The PDK used here is ASAP7 with modified .lib files: the timing, capacitance and power values were changed, while the .lef, .gds and wire RC files are unchanged. All results below are for the modified .lib, and differ from what the original PDK gives.

--- src/rtl/branch_resolve_unit.sv ---
// Branch resolution stage: evaluates SB-type conditions, computes the redirect PC,
// flags mispredictions and presents the result through one registered valid/ready
// stage. Saturating perf counters track accepted branches and mispredictions.
module branch_resolve_unit #(
  parameter int unsigned XLEN  = 32,
  parameter int unsigned CNT_W = 16,
  parameter logic [6:0]  SB_OP = 7'h63
) (
  input  logic             clk,
  input  logic             rst_n,
  input  logic             flush,
  input  logic             in_valid,
  output logic             in_ready,
  input  logic [6:0]       op,
  input  logic [2:0]       funct3,
  input  logic [XLEN-1:0]  rs1_data,
  input  logic [XLEN-1:0]  rs2_data,
  input  logic [XLEN-1:0]  pc,
  input  logic [XLEN-1:0]  imm,
  input  logic             pred_taken,
  output logic             out_valid,
  input  logic             out_ready,
  output logic             taken,
  output logic             mispredict,
  output logic [XLEN-1:0]  redirect_pc,
  output logic             illegal,
  input  logic             cnt_clr,
  output logic [CNT_W-1:0] br_cnt,
  output logic [CNT_W-1:0] mis_cnt
);

  localparam logic [CNT_W-1:0] CntMax = {CNT_W{1'b1}};
  localparam logic [XLEN-1:0]  Four   = XLEN'(4);

  logic             out_valid_d, out_valid_q;
  logic             taken_d, taken_q;
  logic             mispredict_d, mispredict_q;
  logic             illegal_d, illegal_q;
  logic [XLEN-1:0]  redirect_pc_d, redirect_pc_q;
  logic [CNT_W-1:0] br_cnt_d, br_cnt_q;
  logic [CNT_W-1:0] mis_cnt_d, mis_cnt_q;

  logic            accept;
  logic            is_sb, eq, lt, ltu, cond, illegal_c, taken_c, mispredict_c;
  logic [XLEN-1:0] redirect_c;

  // Flush blocks acceptance so a same-cycle request is dropped entirely.
  assign in_ready = ~flush & (~out_valid_q | out_ready);
  assign accept   = in_valid & in_ready;

  assign is_sb = (op == SB_OP);
  assign eq    = (rs1_data == rs2_data);
  assign lt    = ($signed(rs1_data) < $signed(rs2_data));
  assign ltu   = (rs1_data < rs2_data);

  // Condition decode; funct3 2/3 are reserved encodings for SB-type ops.
  always_comb begin
    cond      = 1'b0;
    illegal_c = 1'b0;
    case (funct3)
      3'd0:    cond = eq;
      3'd1:    cond = ~eq;
      3'd4:    cond = lt;
      3'd5:    cond = ~lt;
      3'd6:    cond = ltu;
      3'd7:    cond = ~ltu;
      default: illegal_c = is_sb;
    endcase
    taken_c      = is_sb & cond;
    mispredict_c = taken_c ^ pred_taken;
    redirect_c   = taken_c ? (pc + imm) : (pc + Four);
  end

  // Next-state for the output stage and the perf counters.
  always_comb begin
    out_valid_d   = out_valid_q;
    taken_d       = taken_q;
    mispredict_d  = mispredict_q;
    illegal_d     = illegal_q;
    redirect_pc_d = redirect_pc_q;
    br_cnt_d      = br_cnt_q;
    mis_cnt_d     = mis_cnt_q;

    if (flush) begin
      out_valid_d = 1'b0;
    end else if (accept) begin
      out_valid_d = 1'b1;
    end else if (out_ready) begin
      out_valid_d = 1'b0;
    end

    // Fields only move on accept, so they stay stable under backpressure.
    if (accept) begin
      taken_d       = taken_c;
      mispredict_d  = mispredict_c;
      illegal_d     = illegal_c;
      redirect_pc_d = redirect_c;
    end

    if (cnt_clr) begin
      br_cnt_d  = '0;
      mis_cnt_d = '0;
    end else if (accept) begin
      if (is_sb && br_cnt_q != CntMax) br_cnt_d = br_cnt_q + 1'b1;
      if (mispredict_c && mis_cnt_q != CntMax) mis_cnt_d = mis_cnt_q + 1'b1;
    end
  end

  // State registers with asynchronous active-low reset.
  always_ff @(posedge clk or negedge rst_n) begin
    if (!rst_n) begin
      out_valid_q   <= 1'b0;
      taken_q       <= 1'b0;
      mispredict_q  <= 1'b0;
      illegal_q     <= 1'b0;
      redirect_pc_q <= '0;
      br_cnt_q      <= '0;
      mis_cnt_q     <= '0;
    end else begin
      out_valid_q   <= out_valid_d;
      taken_q       <= taken_d;
      mispredict_q  <= mispredict_d;
      illegal_q     <= illegal_d;
      redirect_pc_q <= redirect_pc_d;
      br_cnt_q      <= br_cnt_d;
      mis_cnt_q     <= mis_cnt_d;
    end
  end

  assign out_valid   = out_valid_q;
  assign taken       = taken_q;
  assign mispredict  = mispredict_q;
  assign illegal     = illegal_q;
  assign redirect_pc = redirect_pc_q;
  assign br_cnt      = br_cnt_q;
  assign mis_cnt     = mis_cnt_q;

endmodule

--- config.mk ---
export PLATFORM = asap7
export DESIGN_NAME = branch_resolve_unit
export DESIGN_NICKNAME = d
export VERILOG_FILES = /design/src/rtl/branch_resolve_unit.sv
export SDC_FILE = /design/constraint.sdc
export NUM_CORES = 1
export LEC_CHECK = 0
export BUFFER_PORTS_ARGS = -buffer_cell BUFx2_ASAP7_75t_R
export CORE_MARGIN = 1
export CORE_UTILIZATION = 44
export CORNER = TC
export DETAILED_ROUTE_END_ITERATION = 16
export GPL_TIMING_DRIVEN = 0
export PLACE_DENSITY = 0.72
export SLEW_MARGIN = 40
export SYNTH_ARGS = -nofsm -noshare
export SYNTH_HDL_FRONTEND = slang
export SYNTH_SLANG_ARGS = --single-unit
export TC_NLDM_LIB_FILES = /design/modified/asap7sc7p5t_AO_RVT_TT_nldm_211120.lib /design/modified/asap7sc7p5t_INVBUF_RVT_TT_nldm_220122.lib /design/modified/asap7sc7p5t_OA_RVT_TT_nldm_211120.lib /design/modified/asap7sc7p5t_SIMPLE_RVT_TT_nldm_211120.lib /design/modified/asap7sc7p5t_SEQ_RVT_TT_nldm_220123.lib
--- constraint.sdc ---
# times in ps, capacitances in fF
create_clock -name clk -period 1170 [get_ports clk]
set_input_delay 58.5 -clock clk [delete_from_list [all_inputs] [get_ports clk]]
set_output_delay 58.5 -clock clk [all_outputs]
set_load 10 [all_outputs]
--- asap7_excerpts/config.mk ---
# Some lines of asap7/config.mk
# A value set with ?= is a default, which the design's own settings replace.
export DONT_USE_CELLS          = *x1p*_ASAP7* *xp*_ASAP7*
export DONT_USE_CELLS          += SDF* ICG*
export MIN_ROUTING_LAYER       ?= M2
export MIN_CLK_ROUTING_LAYER   ?= M4
export MAX_ROUTING_LAYER       ?= M7
--- asap7_excerpts/tech.lef ---
# Some lines of asap7/lef/asap7_tech_1x_201209.lef
LAYER M1
  TYPE ROUTING ;
  DIRECTION VERTICAL ;
  PITCH 0.036 ;
  WIDTH 0.018 ;
END M1
LAYER M2
  TYPE ROUTING ;
  DIRECTION HORIZONTAL ;
  WIDTH 0.018 ;
  PITCH 0.045 0.036 ;
END M2
LAYER M3
  TYPE ROUTING ;
  DIRECTION VERTICAL ;
  PITCH 0.036 ;
  WIDTH 0.018 ;
END M3
LAYER M4
  TYPE ROUTING ;
  DIRECTION HORIZONTAL ;
  PITCH 0.048 ;
  WIDTH 0.024 ;
END M4
LAYER M5
  TYPE ROUTING ;
  DIRECTION VERTICAL ;
  PITCH 0.048 ;
  WIDTH 0.024 ;
END M5
LAYER M6
  TYPE ROUTING ;
  DIRECTION HORIZONTAL ;
  PITCH 0.064 ;
  WIDTH 0.032 ;
END M6
LAYER M7
  TYPE ROUTING ;
  DIRECTION VERTICAL ;
  PITCH 0.064 ;
  WIDTH 0.032 ;
  TYPE ROUTING ;
  DIRECTION VERTICAL ;
END M7
# Some lines of asap7/lef/asap7sc7p5t_28_R_1x_220121a.lef
SITE asap7sc7p5t
  CLASS CORE ;
  SIZE 0.054 BY 0.270 ;
END asap7sc7p5t
--- asap7_excerpts/setRC.tcl ---
# Some lines of asap7/setRC.tcl
# kohm/um and fF/um, for estimates until the routed wires are extracted.
set_layer_rc -layer M2 -resistance 4.62311E-02 -capacitance 1.84542E-01
set_layer_rc -layer M3 -resistance 3.63251E-02 -capacitance 1.53955E-01
set_layer_rc -layer M4 -resistance 2.03083E-02 -capacitance 1.89434E-01
set_layer_rc -layer M5 -resistance 1.93005E-02 -capacitance 1.71593E-01
set_layer_rc -layer M6 -resistance 1.18619E-02 -capacitance 1.76146E-01
set_layer_rc -layer M7 -resistance 1.25311E-02 -capacitance 1.47030E-01
set_wire_rc -signal -resistance 3.23151E-02 -capacitance 1.73323E-01
set_wire_rc -clock -resistance 5.13971E-02 -capacitance 1.44549E-01
--- asap7_excerpts/modified/cells.lib ---
/* modified .lib: these are not the original PDK's values */
/* Excerpt of the modified library that the flow read. It holds, for a selection of cell families,
   the type with the most instances after synthesis. Some cells of the worst setup path after
   synthesis are included. Some of that path's arcs have their delay table, with only the index
   points near the path's slews and loads. The other tables are samples, cut to their first index
   points. All files have the units and conditions of the first. Everything else is left out. */
/* /design/modified/asap7sc7p5t_AO_RVT_TT_nldm_211120.lib (modified) */
library (asap7sc7p5t_AO_RVT_TT_nldm_211120) {
  delay_model : table_lookup;
  capacitive_load_unit (1,ff);
  leakage_power_unit : "1pW";
  time_unit : "1ps";
  voltage_unit : "1V";
  nom_voltage : 0.7;
  lu_table_template (delay_template_7x7_x1) {
    variable_1 : input_net_transition;
    variable_2 : total_output_net_capacitance;
  }
  cell (AO21x1_ASAP7_75t_R) {
    area : 0.08748;
    leakage_power () {
      value : 101.92;
    }
    pin (Y) {
      direction : output;
      function : "(A1 * A2) + (B)";
      timing () {
        related_pin : "A1";
        timing_sense : positive_unate;
        timing_type : combinational;
        cell_rise (delay_template_7x7_x1) {
          index_1 ("5, 10");
          index_2 ("0.72, 1.44, 2.88");
          values ( \
            "19.1845, 22.9499, 29.7921", \
            "20.4592, 24.2228, 31.0587" \
          );
        }
      }
    }
    pin (A1) {
      direction : input;
      capacitance : 0.606067;
    }
    pin (A2) {
      direction : input;
      capacitance : 0.621322;
    }
    pin (B) {
      direction : input;
      capacitance : 0.622103;
    }
  }
}
/* /design/modified/asap7sc7p5t_INVBUF_RVT_TT_nldm_220122.lib (modified) */
library (asap7sc7p5t_INVBUF_RVT_TT_nldm_211120) {
  lu_table_template (delay_template_7x7_x1) {
    variable_1 : input_net_transition;
    variable_2 : total_output_net_capacitance;
  }
  cell (BUFx2_ASAP7_75t_R) {
    area : 0.0729;
    leakage_power () {
      value : 99.591;
    }
    pin (Y) {
      direction : output;
      function : "A";
    }
    pin (A) {
      direction : input;
      capacitance : 0.641135;
    }
  }
  cell (BUFx6f_ASAP7_75t_R) {
    area : 0.1458;
    pin (Y) {
      direction : output;
      function : "A";
      timing () {
        related_pin : "A";
        timing_sense : positive_unate;
        timing_type : combinational;
        cell_rise (delay_template_7x7_x1) {
          index_1 ("10, 20, 40");
          index_2 ("2.88, 5.76");
          values ( \
            "18.3903, 21.0968", \
            "22.0926, 24.7881", \
            "27.6755, 30.4536" \
          );
        }
      }
    }
    pin (A) {
      direction : input;
      capacitance : 1.44344;
    }
  }
  cell (INVx1_ASAP7_75t_R) {
    area : 0.04374;
    leakage_power () {
      value : 31.2069;
    }
    pin (Y) {
      direction : output;
      function : "!A";
      timing () {
        related_pin : "A";
        timing_sense : negative_unate;
        timing_type : combinational;
        cell_rise (delay_template_7x7_x1) {
          index_1 ("5, 10");
          index_2 ("0.72, 1.44");
          values ( \
            "7.11436, 10.1365", \
            "8.96034, 11.9644" \
          );
        }
      }
    }
    pin (A) {
      direction : input;
      capacitance : 0.725316;
    }
  }
}
/* /design/modified/asap7sc7p5t_OA_RVT_TT_nldm_211120.lib (modified) */
library (asap7sc7p5t_OA_RVT_TT_nldm_211120) {
  lu_table_template (delay_template_7x7_x1) {
    variable_1 : input_net_transition;
    variable_2 : total_output_net_capacitance;
  }
  cell (OA211x2_ASAP7_75t_R) {
    area : 0.11664;
    leakage_power () {
      value : 95.0676;
    }
    pin (Y) {
      direction : output;
      function : "(A1 * B * C) + (A2 * B * C)";
      timing () {
        related_pin : "A1";
        timing_sense : positive_unate;
        timing_type : combinational;
        cell_rise (delay_template_7x7_x1) {
          index_1 ("5, 10");
          index_2 ("1.44, 2.88, 5.76");
          values ( \
            "36.7294, 42.5747, 52.334", \
            "38.6966, 44.5492, 54.297" \
          );
        }
      }
    }
    pin (A1) {
      direction : input;
      capacitance : 0.551544;
    }
    pin (A2) {
      direction : input;
      capacitance : 0.584106;
    }
    pin (B) {
      direction : input;
      capacitance : 0.445008;
    }
    pin (C) {
      direction : input;
      capacitance : 0.457033;
    }
  }
}
/* /design/modified/asap7sc7p5t_SIMPLE_RVT_TT_nldm_211120.lib (modified) */
library (asap7sc7p5t_SIMPLE_RVT_TT_nldm_211120) {
  lu_table_template (delay_template_7x7_x1) {
    variable_1 : input_net_transition;
    variable_2 : total_output_net_capacitance;
  }
  power_lut_template (power_template_7x7_x1) {
    variable_1 : input_transition_time;
    variable_2 : total_output_net_capacitance;
  }
  cell (AND2x2_ASAP7_75t_R) {
    area : 0.08748;
    leakage_power () {
      value : 91.3695;
    }
    pin (Y) {
      direction : output;
      function : "(A * B)";
      internal_power () {
        related_pin : "B";
        rise_power (power_template_7x7_x1) {
          index_1 ("5, 10");
          index_2 ("1.44, 2.88, 5.76");
          values ( \
            "0.159338, 0.166552, 0.173938", \
            "0.156261, 0.163395, 0.170951" \
          );
        }
      }
    }
    pin (A) {
      direction : input;
      capacitance : 0.604158;
    }
    pin (B) {
      direction : input;
      capacitance : 0.657902;
    }
  }
  cell (AND3x2_ASAP7_75t_R) {
    area : 0.10206;
    pin (Y) {
      direction : output;
      function : "(A * B * C)";
      timing () {
        related_pin : "B";
        timing_sense : positive_unate;
        timing_type : combinational;
        cell_rise (delay_template_7x7_x1) {
          index_1 ("5, 10, 20");
          index_2 ("1.44, 2.88");
          values ( \
            "32.3686, 37.2664", \
            "33.709, 38.617", \
            "36.4016, 41.2887" \
          );
        }
      }
    }
    pin (A) {
      direction : input;
      capacitance : 0.738073;
    }
    pin (B) {
      direction : input;
      capacitance : 0.688506;
    }
    pin (C) {
      direction : input;
      capacitance : 0.730143;
    }
  }
  cell (MAJx2_ASAP7_75t_R) {
    area : 0.13122;
    leakage_power () {
      value : 218.272;
    }
    pin (Y) {
      direction : output;
      function : "(A * B) + (A * C) + (B * C)";
      timing () {
        related_pin : "A";
        timing_sense : positive_unate;
        timing_type : combinational;
        cell_rise (delay_template_7x7_x1) {
          index_1 ("5, 10");
          index_2 ("1.44, 2.88");
          values ( \
            "32.9278, 38.7708", \
            "35.1693, 41.0006" \
          );
        }
      }
    }
    pin (A) {
      direction : input;
      capacitance : 0.752999;
    }
    pin (B) {
      direction : input;
      capacitance : 1.42091;
    }
    pin (C) {
      direction : input;
      capacitance : 1.20835;
    }
  }
  cell (NAND2x1_ASAP7_75t_R) {
    area : 0.08748;
    leakage_power () {
      value : 74.8131;
    }
    pin (Y) {
      direction : output;
      function : "(!A) + (!B)";
    }
    pin (A) {
      direction : input;
      capacitance : 1.34665;
    }
    pin (B) {
      direction : input;
      capacitance : 1.34685;
    }
  }
  cell (NAND2x2_ASAP7_75t_R) {
    area : 0.1458;
    pin (Y) {
      direction : output;
      function : "(!A) + (!B)";
      timing () {
        related_pin : "B";
        timing_sense : negative_unate;
        timing_type : combinational;
        cell_rise (delay_template_7x7_x1) {
          index_1 ("10, 20, 40");
          index_2 ("1.44, 2.88, 5.76");
          values ( \
            "16.2661, 21.0862, 30.3714", \
            "21.2523, 26.7325, 36.0262", \
            "28.4168, 35.7813, 47.5297" \
          );
        }
      }
    }
    pin (A) {
      direction : input;
      capacitance : 2.61399;
    }
    pin (B) {
      direction : input;
      capacitance : 2.77375;
    }
  }
  cell (NOR2x1_ASAP7_75t_R) {
    area : 0.08748;
    leakage_power () {
      value : 77.9597;
    }
    pin (Y) {
      direction : output;
      function : "(!A * !B)";
      timing () {
        related_pin : "A";
        timing_sense : negative_unate;
        timing_type : combinational;
        cell_rise (delay_template_7x7_x1) {
          index_1 ("5, 10, 20");
          index_2 ("0.72, 1.44");
          values ( \
            "10.9205, 14.2217", \
            "12.6897, 16.017", \
            "15.4987, 19.2011" \
          );
        }
      }
    }
    pin (A) {
      direction : input;
      capacitance : 1.27173;
    }
    pin (B) {
      direction : input;
      capacitance : 1.29182;
    }
  }
  cell (OR2x2_ASAP7_75t_R) {
    area : 0.08748;
    pin (Y) {
      direction : output;
      function : "(A) + (B)";
      timing () {
        related_pin : "B";
        timing_sense : positive_unate;
        timing_type : combinational;
        cell_fall (delay_template_7x7_x1) {
          index_1 ("10, 20, 40");
          index_2 ("1.44, 2.88, 5.76");
          values ( \
            "27.9545, 31.9261, 38.5316", \
            "31.6932, 35.6655, 42.2765", \
            "38.5887, 42.6206, 49.2653" \
          );
        }
      }
    }
    pin (A) {
      direction : input;
      capacitance : 0.506717;
    }
    pin (B) {
      direction : input;
      capacitance : 0.520764;
    }
  }
  cell (OR3x1_ASAP7_75t_R) {
    area : 0.08748;
    leakage_power () {
      value : 111.629;
    }
    pin (Y) {
      direction : output;
      function : "(A) + (B) + (C)";
      timing () {
        related_pin : "C";
        timing_sense : positive_unate;
        timing_type : combinational;
        cell_fall (delay_template_7x7_x1) {
          index_1 ("20, 40");
          index_2 ("0.72, 1.44, 2.88, 5.76");
          values ( \
            "36.1485, 40.315, 47.1887, 59.132", \
            "40.4265, 44.634, 51.5553, 63.465" \
          );
        }
      }
    }
    pin (A) {
      direction : input;
      capacitance : 0.591509;
    }
    pin (B) {
      direction : input;
      capacitance : 0.553062;
    }
    pin (C) {
      direction : input;
      capacitance : 0.553348;
    }
  }
  cell (OR3x2_ASAP7_75t_R) {
    area : 0.10206;
    pin (Y) {
      direction : output;
      function : "(A) + (B) + (C)";
      timing () {
        related_pin : "C";
        timing_sense : positive_unate;
        timing_type : combinational;
        cell_fall (delay_template_7x7_x1) {
          index_1 ("20, 40");
          index_2 ("2.88, 5.76");
          values ( \
            "49.1245, 56.8144", \
            "53.6262, 61.2979" \
          );
        }
      }
    }
    pin (A) {
      direction : input;
      capacitance : 0.59146;
    }
    pin (B) {
      direction : input;
      capacitance : 0.551112;
    }
    pin (C) {
      direction : input;
      capacitance : 0.58047;
    }
  }
  cell (TIEHIx1_ASAP7_75t_R) {
    area : 0.04374;
    leakage_power () {
      value : 0.78915;
    }
    pin (H) {
      direction : output;
      function : "1";
    }
  }
  cell (XNOR2x2_ASAP7_75t_R) {
    area : 0.16038;
    leakage_power () {
      value : 272.018;
    }
    pin (Y) {
      direction : output;
      function : "(A * B) + (!A * !B)";
      timing () {
        related_pin : "A";
        timing_sense : positive_unate;
        timing_type : combinational;
        when : "B";
        cell_rise (delay_template_7x7_x1) {
          index_1 ("5, 10, 20");
          index_2 ("1.44, 2.88");
          values ( \
            "20.3331, 23.7646", \
            "21.4052, 24.8363", \
            "23.4927, 26.9123" \
          );
        }
      }
      internal_power () {
        related_pin : "B";
        when : "!A";
        rise_power (power_template_7x7_x1) {
          index_1 ("5, 10");
          index_2 ("1.44, 2.88");
          values ( \
            "0.685567, 0.696541", \
            "0.680025, 0.690543" \
          );
        }
      }
    }
    pin (A) {
      direction : input;
      capacitance : 0.924022;
    }
    pin (B) {
      direction : input;
      capacitance : 0.893331;
    }
  }
}
/* /design/modified/asap7sc7p5t_SEQ_RVT_TT_nldm_220123.lib (modified) */
library (asap7sc7p5t_SEQ_RVT_TT_nldm_220123) {
  lu_table_template (delay_template_7x7) {
    variable_1 : input_net_transition;
    variable_2 : total_output_net_capacitance;
  }
  power_lut_template (passive_power_template_7x1) {
    variable_1 : input_transition_time;
  }
  cell (DFFASRHQNx1_ASAP7_75t_R) {
    area : 0.37908;
    leakage_power () {
      value : 285.669;
    }
    pin (QN) {
      direction : output;
      function : "IQN";
      timing () {
        related_pin : "CLK";
        timing_sense : non_unate;
        timing_type : rising_edge;
        cell_fall (delay_template_7x7) {
          index_1 ("5, 10");
          index_2 ("2.88, 5.76");
          values ( \
            "86.7088, 104.032", \
            "88.9396, 106.263" \
          );
        }
      }
    }
    pin (CLK) {
      direction : input;
      capacitance : 0.467528;
      internal_power () {
        when : "(!D * !RESETN * !SETN * !QN)";
        rise_power (passive_power_template_7x1) {
          index_1 ("5, 10, 20");
          values ( \
            "0.293715, 0.290519, 0.285151" \
          );
        }
      }
    }
    pin (D) {
      direction : input;
      capacitance : 0.567296;
    }
    pin (RESETN) {
      direction : input;
      capacitance : 0.747188;
    }
    pin (SETN) {
      direction : input;
      capacitance : 1.09024;
    }
    ff (IQN,IQNN) {
      clear : "!SETN";
      clocked_on : "CLK";
      next_state : "!D";
      preset : "!RESETN";
    }
  }
}
(results with the modified .lib)
* The excerpt's cells in the synthesized netlist
** Instances and area
- INVx1 :: number 139, area of all instances 6.080 um^2
- AND2x2 :: number 88, area of all instances 7.698 um^2
- AO21x1 :: number 70, area of all instances 6.124 um^2
- DFFASRHQNx1 :: number 68, area of all instances 25.777 um^2
- XNOR2x2 :: number 62, area of all instances 9.944 um^2
- MAJx2 :: number 43, area of all instances 5.642 um^2
- OA211x2 :: number 40, area of all instances 4.666 um^2
- OR3x1 :: number 38, area of all instances 3.324 um^2
- NAND2x1 :: number 32, area of all instances 2.799 um^2
- BUFx2 :: number 25, area of all instances 1.822 um^2
- OR2x2 :: number 24, area of all instances 2.100 um^2
- NOR2x1 :: number 17, area of all instances 1.487 um^2
- AND3x2 :: number 7, area of all instances 0.714 um^2
- BUFx6f :: number 6, area of all instances 0.875 um^2
- NAND2x2 :: number 2, area of all instances 0.292 um^2
- OR3x2 :: number 1, area of all instances 0.102 um^2
- TIEHIx1 :: number 1, area of all instances 0.044 um^2
- other types (28) :: number 277, area of all instances 36.406 um^2
- all cells :: number 940, area of all instances 115.896 um^2

* Slew, load and delay along the worst setup path after synthesis
Ideal clock, no wire load.
** Start of the path
- Path type :: flip-flop to flip-flop
- Launch clock arrival :: 0.0 ps
** Arc by arc
- DFFASRHQNx1 :: timing arc CLK->QN, transitions rise->fall, input transition 0.0 ps, load 5.51 fF, arc delay 100.3 ps, arrival at the output 100.3 ps
- OR4x1 :: timing arc B->Y, transitions fall->fall, input transition 70.8 ps, load 1.83 fF, arc delay 62.4 ps, arrival at the output 162.7 ps
- OR2x2 :: timing arc B->Y, transitions fall->fall, input transition 26.6 ps, load 3.12 fF, arc delay 38.5 ps, arrival at the output 201.3 ps
- OR3x1 :: timing arc C->Y, transitions fall->fall, input transition 20.5 ps, load 1.24 fF, arc delay 39.3 ps, arrival at the output 240.5 ps
- OR2x2 :: timing arc B->Y, transitions fall->fall, input transition 19.1 ps, load 3.16 fF, arc delay 36.0 ps, arrival at the output 276.5 ps
- OR3x1 :: timing arc C->Y, transitions fall->fall, input transition 20.0 ps, load 2.39 fF, arc delay 44.8 ps, arrival at the output 321.4 ps
- OR3x1 :: timing arc C->Y, transitions fall->fall, input transition 27.9 ps, load 3.71 fF, arc delay 52.4 ps, arrival at the output 373.7 ps
- OR3x1 :: timing arc C->Y, transitions fall->fall, input transition 36.8 ps, load 2.99 fF, arc delay 51.3 ps, arrival at the output 425.1 ps
- OR3x2 :: timing arc C->Y, transitions fall->fall, input transition 32.0 ps, load 4.01 fF, arc delay 54.8 ps, arrival at the output 479.9 ps
- NAND2x2 :: timing arc B->Y, transitions fall->rise, input transition 27.5 ps, load 1.98 fF, arc delay 26.3 ps, arrival at the output 506.2 ps
- BUFx6f :: timing arc A->Y, transitions rise->rise, input transition 32.8 ps, load 5.40 fF, arc delay 28.1 ps, arrival at the output 534.2 ps
- OR3x1 :: timing arc B->Y, transitions rise->rise, input transition 14.5 ps, load 1.29 fF, arc delay 22.5 ps, arrival at the output 556.7 ps
- AND3x2 :: timing arc B->Y, transitions rise->rise, input transition 18.2 ps, load 0.57 fF, arc delay 32.9 ps, arrival at the output 589.7 ps
** End of the path
- Data arrival time :: 589.7 ps
- Data required time :: 1141.7 ps
- Path slack :: 552.0 ps

(results with the modified .lib)
==> impl_metrics.env <==
export IMPL_cts_root_buffer="BUFx4"
export IMPL_drt_iter0_markers=203
export IMPL_clkTransAtPathRegs_ps=30
export IMPL_finalSetupViolCount=0
export IMPL_port_buffers=203
export IMPL_relSlewSlack_pct=69.2
export IMPL_hp_start="flush"
export IMPL_start_util_pct=44.9
export IMPL_ys_types=45
export IMPL_yosysSeqAreaShare_pct=22.2
export IMPL_critPathKind="reg -> reg"
export IMPL_post_place_ws_ps=519
export IMPL_post_route_period_util_pct=56.1
export IMPL_crit_start="mis_cnt[1]$_DFFE_PN0P_"
export IMPL_clock_skew_ps=5.43
export IMPL_routed_wl_um=2720
export IMPL_n_fill_cell=1513
export IMPL_firstDrtPassIters=4
export IMPL_synth_area_sq_um=116
export IMPL_leakage_nw=89.9
export IMPL_rrSetupSlack_ps=514
export IMPL_clkLatencyLatePin_ps=76
export IMPL_fmax_mhz=1520
export IMPL_cts_buffer_depth=2
export IMPL_pin_count=214
export IMPL_vias=9540
export IMPL_syn_avg_cell_area_sq_um=0.123
export IMPL_seq_area_sq_um=25.8
export IMPL_synth_ff_latch_count=68
export IMPL_p_per_area_nw_per_um2=1730
export IMPL_die_height_um=18.2
export IMPL_area_delta_synth_final_pct=20.4
export IMPL_drt_vias_per_instance=7.08
export IMPL_vdd_drop_max_mv=0.759
export IMPL_grt_setup_unrepaired="false"
export IMPL_r2r_start="mis_cnt[1]$_DFFE_PN0P_"
export IMPL_setup_slack_ps=514
export IMPL_postCtsSetupBuffers=0
export IMPL_maxCapViolCount=0
export IMPL_wl_m3_um=1250
export IMPL_end_kind="flip-flop"
export IMPL_postLayoutCoreUtil_pct=54.1
export IMPL_cp_start_kind="flip-flop"
export IMPL_grt_pass1_vias=8980
export IMPL_die_w_um=18.2
export IMPL_grt_total_usage_pct=9.80
export IMPL_wire_per_inst_um=2.02
export IMPL_maxSlewViolCount=0
export IMPL_nets=1371
export IMPL_multi_input_area_sq_um=81.2
export IMPL_cts_tree="built"
export IMPL_gp_congestion=0.562
export IMPL_status="completed"
export IMPL_required_ps=1224
export IMPL_layout_min_cycle_time_ps=656
export IMPL_hold_path_class="in -> reg"
export IMPL_die_area_sq_um=332
export IMPL_htreeDepth=3
export IMPL_worst_pin_slew_ps=98.4
export IMPL_cp_max_fo=10
export IMPL_dr_wl_m4_um=272
export IMPL_clkSinkCount=68
export IMPL_mostFrequentLayoutCells="BUFx2 (229), INVx1 (139), AND2x2 (88)"
export IMPL_wirelength_m2_um=1030
export IMPL_cts_buffers=9
export IMPL_core_rowCount=59
export IMPL_async_reset_ff_share_pct=100
export IMPL_total_power_uw=241
export IMPL_hold_violations=0
export IMPL_drive_gt1_share_pct=51.4
export IMPL_grt_pass1_wl_um=4220
export IMPL_drcViolationCount=0
export IMPL_antennaDiodeCount=0
export IMPL_netlist_instances=940
export IMPL_antenna_left=0
export IMPL_overflow=0
export IMPL_ys_warn_count=1
export IMPL_layout_commonest_cell="BUFx2"
export IMPL_grt_start_max_net_pins=30
export IMPL_synthFlopType="DFFASRHQNx1"
export IMPL_crit_arrival_ps=710
export IMPL_detailedPlacementHpwl_um=2250
export IMPL_core_sq_um=258
export IMPL_finalSetupTns_ps=0
-- what timing repair did --
action / CTS / global route
hold endpoints to repair: 17 / 0
hold buffers: 2 / 0
resized for setup: 0 / 0
-- power by group --
part	leakage (nW)	switching [mW]	internal (mW)
combinational	78.0	0.0710	0.0624
clock	1.25	0.0318	0.0148
sequential	10.7	0.00246	0.0589
-- critical path: stages, from the launching register on --
cell and delay [ps]:
DFFASRHQNx1 117, OR4x1 67, OR2x2 41, OR3x1 41
OR2x2 37, OR3x1 47, OR3x1 56, OR3x1 55
OR3x2 56, NAND2x2 27, BUFx6f 30, OR4x1 23
AND3x2 32
-- state kept, by name, indices dropped and copies added, names as in the netlist --
name	flops
redirect_pc	32
br_cnt	16
mis_cnt	16
illegal	1
mispredict	1
out_valid	1
taken	1
-- stage by stage --
stage,instances,cell area (sq um),hold slack (ps)
2_1_floorplan,1007,119,31.2
3_3_place_gp,1328,137,76.2
3_5_place_dp,1330,138,66.8
4_1_cts,1348,140,4.60
5_1_grt,1348,140,2.86
6_report,1348,140,6.85
-- logic make-up (layout without fill, tap and decap cells) --
group	Yosys count	in the layout	synth area share, %
other cells	1	68	0.0377
buf+inv	171	394	7.65
flops	68	68	22.2
simple gates	320	320	26.1
fa+ha+maj	44	44	5.04
compound gates	220	220	22.9
xor+xnor	116	116	16.1
-- worst paths after layout --
path                                                    end  depth (start not counted)
worst max-delay path                mis_cnt[14]$_DFFE_PN0P_                         12
worst min-delay path                  out_valid$_DFFE_PN0P_                          3
worst max register to register      mis_cnt[14]$_DFFE_PN0P_                         12
worst min register to register  redirect_pc[11]$_DFFE_PN0P_                          1
max in group asynchronous       redirect_pc[31]$_DFFE_PN0P_                          3
min in group asynchronous       redirect_pc[13]$_DFFE_PN0P_                          3
-- synthesized netlist by cell type, types with 2 or more instances --
cell	instances	area share, %
AND5x1	7	0.70
BUFx2	25	1.6
AOI211x1	3	0.45
NOR3x1	7	0.97
OA31x2	4	0.75
AND2x2	88	6.6
OR4x1	17	1.5
MAJx2	43	4.9
AND3x1	52	3.9
AO22x1	11	1.2
XOR2x2	54	7.5
AND4x1	17	1.5
AO211x2	4	0.81
INVx1	139	5.2
AO31x2	13	2.6
OAI21x1	14	1.4
NAND3x1	7	0.97
NAND2x2	2	0.25
XNOR2x2	62	8.6
OR3x1	38	2.9
AND3x2	7	0.62
BUFx6f	6	0.75
NOR2x1	17	1.3
OA211x2	40	4.0
OA21x2	27	2.4
AO32x1	6	0.60
OR2x2	24	1.8
AO221x1	11	1.4
NAND2x1	32	2.4
DFFASRHQNx1	68	22
OA22x2	2	0.25
AOI21x1	11	1.1
AO21x1	70	5.3
-- final cells by class --
cell class / count / share of cell area [%]
Inverter: 139 / 4.36
Timing Repair Buffer: 207 / 11.1
Clock buffer: 9 / 0.658
Sequential cell: 68 / 18.5
Tap cell: 118 / 2.47
Clock inverter: 7 / 0.606
Buffer: 32 / 1.99
Multi-Input combinational cell: 700 / 58.2
Tie cell: 68 / 2.13
-- per-layer routing --
layer  vias up  global-route usage [%]
M7           -                       0
M2        5111                    22.3
M6           0                       0
M4         155                    3.18
M5           4                    3.71
M3         530                    19.0
M1        3740                       -
No activity file was read; power rests on OpenSTA's default activity.
